**src/rtl/ts_packet_scheduler.sv**
```systemverilog
// Rate-paced two-source TS packet scheduler: a phase accumulator paces byte
// requests, packet slots are granted round-robin, returned bytes are merged.
module ts_packet_scheduler #(
   parameter int ACC_WIDTH = 24,
   parameter int PKT_BYTES = 204
) (
   input  logic                 iClk,
   input  logic                 iRst,
   input  logic                 iEnable,
   input  logic [ACC_WIDTH-1:0] iRateStep,
   input  logic [1:0]           iPktRdy,
   input  logic [1:0]           iValid,
   input  logic [7:0]           iData0,
   input  logic [7:0]           iData1,
   input  logic [1:0]           iPSync,
   output logic [1:0]           oReq,
   output logic [7:0]           oData,
   output logic                 oValid,
   output logic                 oPSync,
   output logic                 oSel,
   output logic                 oOverrun,
   output logic [15:0]          oPktCnt0,
   output logic [15:0]          oPktCnt1
);

   localparam int CW = (PKT_BYTES > 1) ? $clog2(PKT_BYTES) : 1;

   typedef enum logic [1:0] {
      IDLE = 2'd0,
      ARB  = 2'd1,
      SEND = 2'd2
   } state_t;

   state_t               r_state;
   state_t               w_next;
   logic [ACC_WIDTH-1:0] r_acc;
   logic                 r_pend;
   logic [CW-1:0]        r_cnt;
   logic                 r_grant;

   logic [ACC_WIDTH:0]   w_sum;
   logic                 w_tick;
   logic                 w_issue;
   logic                 w_last;
   logic                 w_grant;

   always_ff @(posedge iClk) begin
      if (iRst) r_state <= IDLE;
      else      r_state <= w_next;
   end

   always_comb begin
      w_next = r_state;
      case (r_state)
         IDLE:    w_next = iEnable ? ARB : IDLE;
         ARB:     w_next = SEND;
         SEND:    if (w_last) w_next = iEnable ? ARB : IDLE;
         default: w_next = IDLE;
      endcase
   end

   // Neither source ready keeps the old grant so that source emits null packets.
   always_comb begin
      w_sum   = {1'b0, r_acc} + {1'b0, iRateStep};
      w_tick  = w_sum[ACC_WIDTH] && (r_state != IDLE);
      w_issue = (r_state == SEND) && (w_tick || r_pend);
      w_last  = w_issue && (r_cnt == CW'(PKT_BYTES - 1));
      w_grant = r_grant;
      case (iPktRdy)
         2'b01:   w_grant = 1'b0;
         2'b10:   w_grant = 1'b1;
         2'b11:   w_grant = ~r_grant;
         default: w_grant = r_grant;
      endcase
   end

   always_ff @(posedge iClk) begin
      if (iRst) begin
         r_acc    <= '0;
         r_pend   <= 1'b0;
         r_cnt    <= '0;
         r_grant  <= 1'b0;
         oReq     <= 2'b00;
         oOverrun <= 1'b0;
         oPktCnt0 <= 16'd0;
         oPktCnt1 <= 16'd0;
      end else begin
         r_acc <= (r_state == IDLE) ? '0 : w_sum[ACC_WIDTH-1:0];
         if (r_state == IDLE || w_issue) r_pend <= 1'b0;
         else if (w_tick)                r_pend <= 1'b1;
         if (w_issue) r_cnt <= w_last ? '0 : r_cnt + CW'(1);
         oReq <= w_issue ? (r_grant ? 2'b10 : 2'b01) : 2'b00;
         if (r_state == ARB) begin
            r_grant <= w_grant;
            if (w_grant) oPktCnt1 <= oPktCnt1 + 16'd1;
            else         oPktCnt0 <= oPktCnt0 + 16'd1;
         end
         if ((w_tick && r_pend && !w_issue) || (&iValid))
            oOverrun <= 1'b1;
      end
   end

   // Source 0 has priority when both return a byte in the same cycle.
   always_ff @(posedge iClk) begin
      if (iRst) begin
         oValid <= 1'b0;
         oData  <= 8'd0;
         oPSync <= 1'b0;
         oSel   <= 1'b0;
      end else begin
         oValid <= |iValid;
         oData  <= iValid[0] ? iData0 : iData1;
         oPSync <= iValid[0] ? iPSync[0] : iPSync[1];
         oSel   <= ~iValid[0];
      end
   end

endmodule

```
**config.mk**
```make
export PLATFORM = ihp-sg13g2
export DESIGN_NAME = ts_packet_scheduler
export DESIGN_NICKNAME = d
export VERILOG_FILES = /design/src/rtl/ts_packet_scheduler.sv
export SDC_FILE = /design/constraint.sdc
export NUM_CORES = 1
export LEC_CHECK = 0
export BUFFER_PORTS_ARGS = -buffer_cell sg13g2_buf_2
export CAP_MARGIN = 20
export CORE_MARGIN = 25
export CORE_UTILIZATION = 45
export CTS_CLUSTER_SIZE = 6
export DETAILED_ROUTE_END_ITERATION = 16
export GPL_TIMING_DRIVEN = 1
export PLACE_DENSITY = 0.67
export SKIP_CTS_REPAIR_TIMING = 1
export SLEW_MARGIN = 20
export SYNTH_ARGS = -nofsm -noshare
export SYNTH_HDL_FRONTEND = slang
export SYNTH_SLANG_ARGS = --single-unit
```
**constraint.sdc**
```tcl
create_clock -name iClk -period 2.2 [get_ports iClk]
set_input_delay 0.11 -clock iClk [delete_from_list [all_inputs] [get_ports iClk]]
set_output_delay 0.11 -clock iClk [all_outputs]
set_load 0.05 [all_outputs]
```
==> results_dict.tcl <==
set metrics [dict create \
    outcome "finished with violations" \
    violations "fanout limit" \
    irDropWorstVdd_mv 7.61 \
    total_power_mw 4.04 \
    groute.usage.overall_pct 6.03 \
    crit_path_end_kind "flop" \
    drc 0 \
    drv_fanout 1 \
    die_y_um 189 \
    drive_gt1_share_pct 15.9 \
    p_leak_nw 549 \
    netlist_instances 559 \
    critical_path_arrival_ns 2.04 \
    fillers 994 \
    via_per_inst 5.39 \
    power_density_nw_per_um2 361 \
    dieArea_um2 35800 \
    cts.path.max_buffers 2 \
    rows 36 \
    root_buffer "buf_8" \
    grt_max_degree 17 \
    nNetsFinal 812 \
    start_util_pct 46.2 \
    synth_area_leaders "dfrbpq_1 (46%), nor2_1 (6.7%), xnor2_1 (6.2%), xor2_1 (5.0%), a21oi_1 (4.3%)" \
    first_global_vias 4075 \
    final_common_cell "buf_2" \
    hpwl_um 12700 \
    synth_area_per_cell_um2 15.6 \
    postRouteAntennaNets 0 \
    io_buffers 94 \
    antenna_found_initial 0 \
    wl_um 16400 \
    final_cell_mix "buf_2 (95), dfrbpq_1 (82), tiehi (82)" \
    cts_tree "done" \
    well_tap_count 0 \
    gp_congestion 0.554 \
    synth_top_cell_by_area "dfrbpq_1" \
    vias 4175 \
    finalSetupViolations 0 \
    clock_sinks 82 \
    setup_tns_ns 0 \
    pre_cts_slack_ns 0.169 \
    setup_ws_ns 0.333 \
    synthToLayoutAreaGrowth_pct 28.3 \
    hold_path_class "in2reg" \
    drtIter0Drc 246 \
    cp_max_fo 5 \
    cap_violations 0 \
    worstMarginPinSlew_ns 0.337 \
    drv_slew 0 \
    hold_viol_final 0 \
    grt_pass1_wl_um 25200 \
    utilization_pct 59.3 \
    synth_seq_area_share_pct 46.0 \
    synth_top_area_share_pct 46.0 \
    yosysWarnings 1 \
    rsz0062_at_grt "no" \
    drt-wirelength-per-cell_um 21.2 \
    clock.fmax_mhz 536 \
    fin_crit_ns 1.87 \
    synth.distinct_cells 34 \
    synthesis.area_um2 8720 \
    min_period_over_period_pct 84.8 \
    setup.worst_path.class "reg2reg" \
    htree_levels 4 \
    skew_ns 0.00864 \
    rrSetupSlack_ns 0.33 \
    n_antenna_cell 0 \
    die_w_um 189 \
    ys_ff_latch 82 \
    pin_count 95 \
    core_area_um2 18900 \
    crit_required_ns 2.37 \
    cts_buffers 17 \
    clk_latency_ns 0.29 \
    worst_slew_margin_rel_pct 86.6 \
    grt.overflow.total 0 \
    start_kind "flop" \
    path_clk_slew_ns 0.03 \
    first_pass_iters 4 \
]
-- cells in the mapped netlist --
| master | instances |
|---|---|
| mux2_1 | 7 |
| nand3b_1 | 4 |
| and4_1 | 3 |
| nand3_1 | 18 |
| nor2_1 | 81 |
| o21ai_1 | 35 |
| nand2b_1 | 13 |
| a21o_1 | 9 |
| nor2b_1 | 13 |
| tiehi | 1 |
| buf_8 | 4 |
| nor4_2 | 2 |
| or2_1 | 13 |
| nand4_1 | 11 |
| nor3_2 | 2 |
| inv_1 | 20 |
| a21oi_1 | 41 |
| nor3_1 | 18 |
| nand2b_2 | 1 |
| xnor2_1 | 37 |
| nor2_2 | 3 |
| buf_1 | 22 |
| nand2_1 | 45 |
| dfrbpq_1 | 82 |
| and2_1 | 10 |
| or3_1 | 2 |
| a221oi_1 | 7 |
| and3_1 | 7 |
| nand2_2 | 1 |
| a21oi_2 | 2 |
| nor4_1 | 5 |
| a22oi_1 | 5 |
| buf_2 | 5 |
| xor2_1 | 30 |
-- layout make-up --
| type | instances | area, µm² | area share (%) |
|---|---|---|---|
| clock inverters | 14 | 76.2 | 0.681 |
| tie cells | 82 | 595 | 5.32 |
| flip-flops and latches | 82 | 4020 | 35.9 |
| multi-input cells | 425 | 4290 | 38.3 |
| clock buffers | 17 | 749 | 6.70 |
| inverters | 20 | 109 | 0.973 |
| repair buffers | 135 | 1350 | 12.1 |
-- report_power, final --
part	total, mW	switching [mW]	internal, mW
Combinational	0.336	0.191	0.145
Clock	1.60	0.496	1.11
Sequential	2.11	0.0267	2.08
Total	4.04	0.713	3.33
-- metal layers --
layer   wire (µm)  track usage, %
Metal2       9360            15.4
Metal3       6770            9.34
Metal4        298               0
Metal5          0               0
-- worst max-delay path, stage by stage, from the launching register on --
cell,delay [ns]
dfrbpq_1,0.21
xor2_1,0.20
nand4_1,0.22
nor3_2,0.20
nor4_1,0.11
o21ai_1,0.24
a21o_1,0.20
a21oi_1,0.08
o21ai_1,0.12
mux2_1,0.18
-- metrics by stage --
step                cells  area (µm²)  hold WS, ns
floorplan             640        9310        0.199
global placement      719        9980        0.287
detailed placement    719        9980        0.289
CTS                   750       10800      -0.0254
global route          775       11200       0.0374
finish                775       11200       0.0440
-- cells by family after synthesis --
group / share of synthesized area, %
and+or+nand+nor: 25.3
AOI/OAI and AO/OA: 11.3
DFF: 46.0
xor gates and xnor gates: 11.1
buffers and inverters: 4.68
muxes: 1.46
other: 0.0832
-- registers in the layout, summed over array words and instances (netlist names), 2 cells and up --
| signal | count |
|---|---|
| oPktCnt0 | 16 |
| oData | 8 |
| r_acc | 24 |
| r_state | 2 |
| oPktCnt1 | 16 |
| oReq | 2 |
| r_cnt | 8 |
-- path summary, 6_finish.rpt --
check | startpoint | end | cells past startpoint
worst min-delay path | iPktRdy[1] | r_grant | 3
worst min register to register | oPktCnt0[15] | oPktCnt0[15] | 2
worst max-delay path | r_acc[5] | r_acc[17] | 9
worst max register to register | r_acc[5] | r_acc[17] | 9
Power figures use the tool's default switching activity.
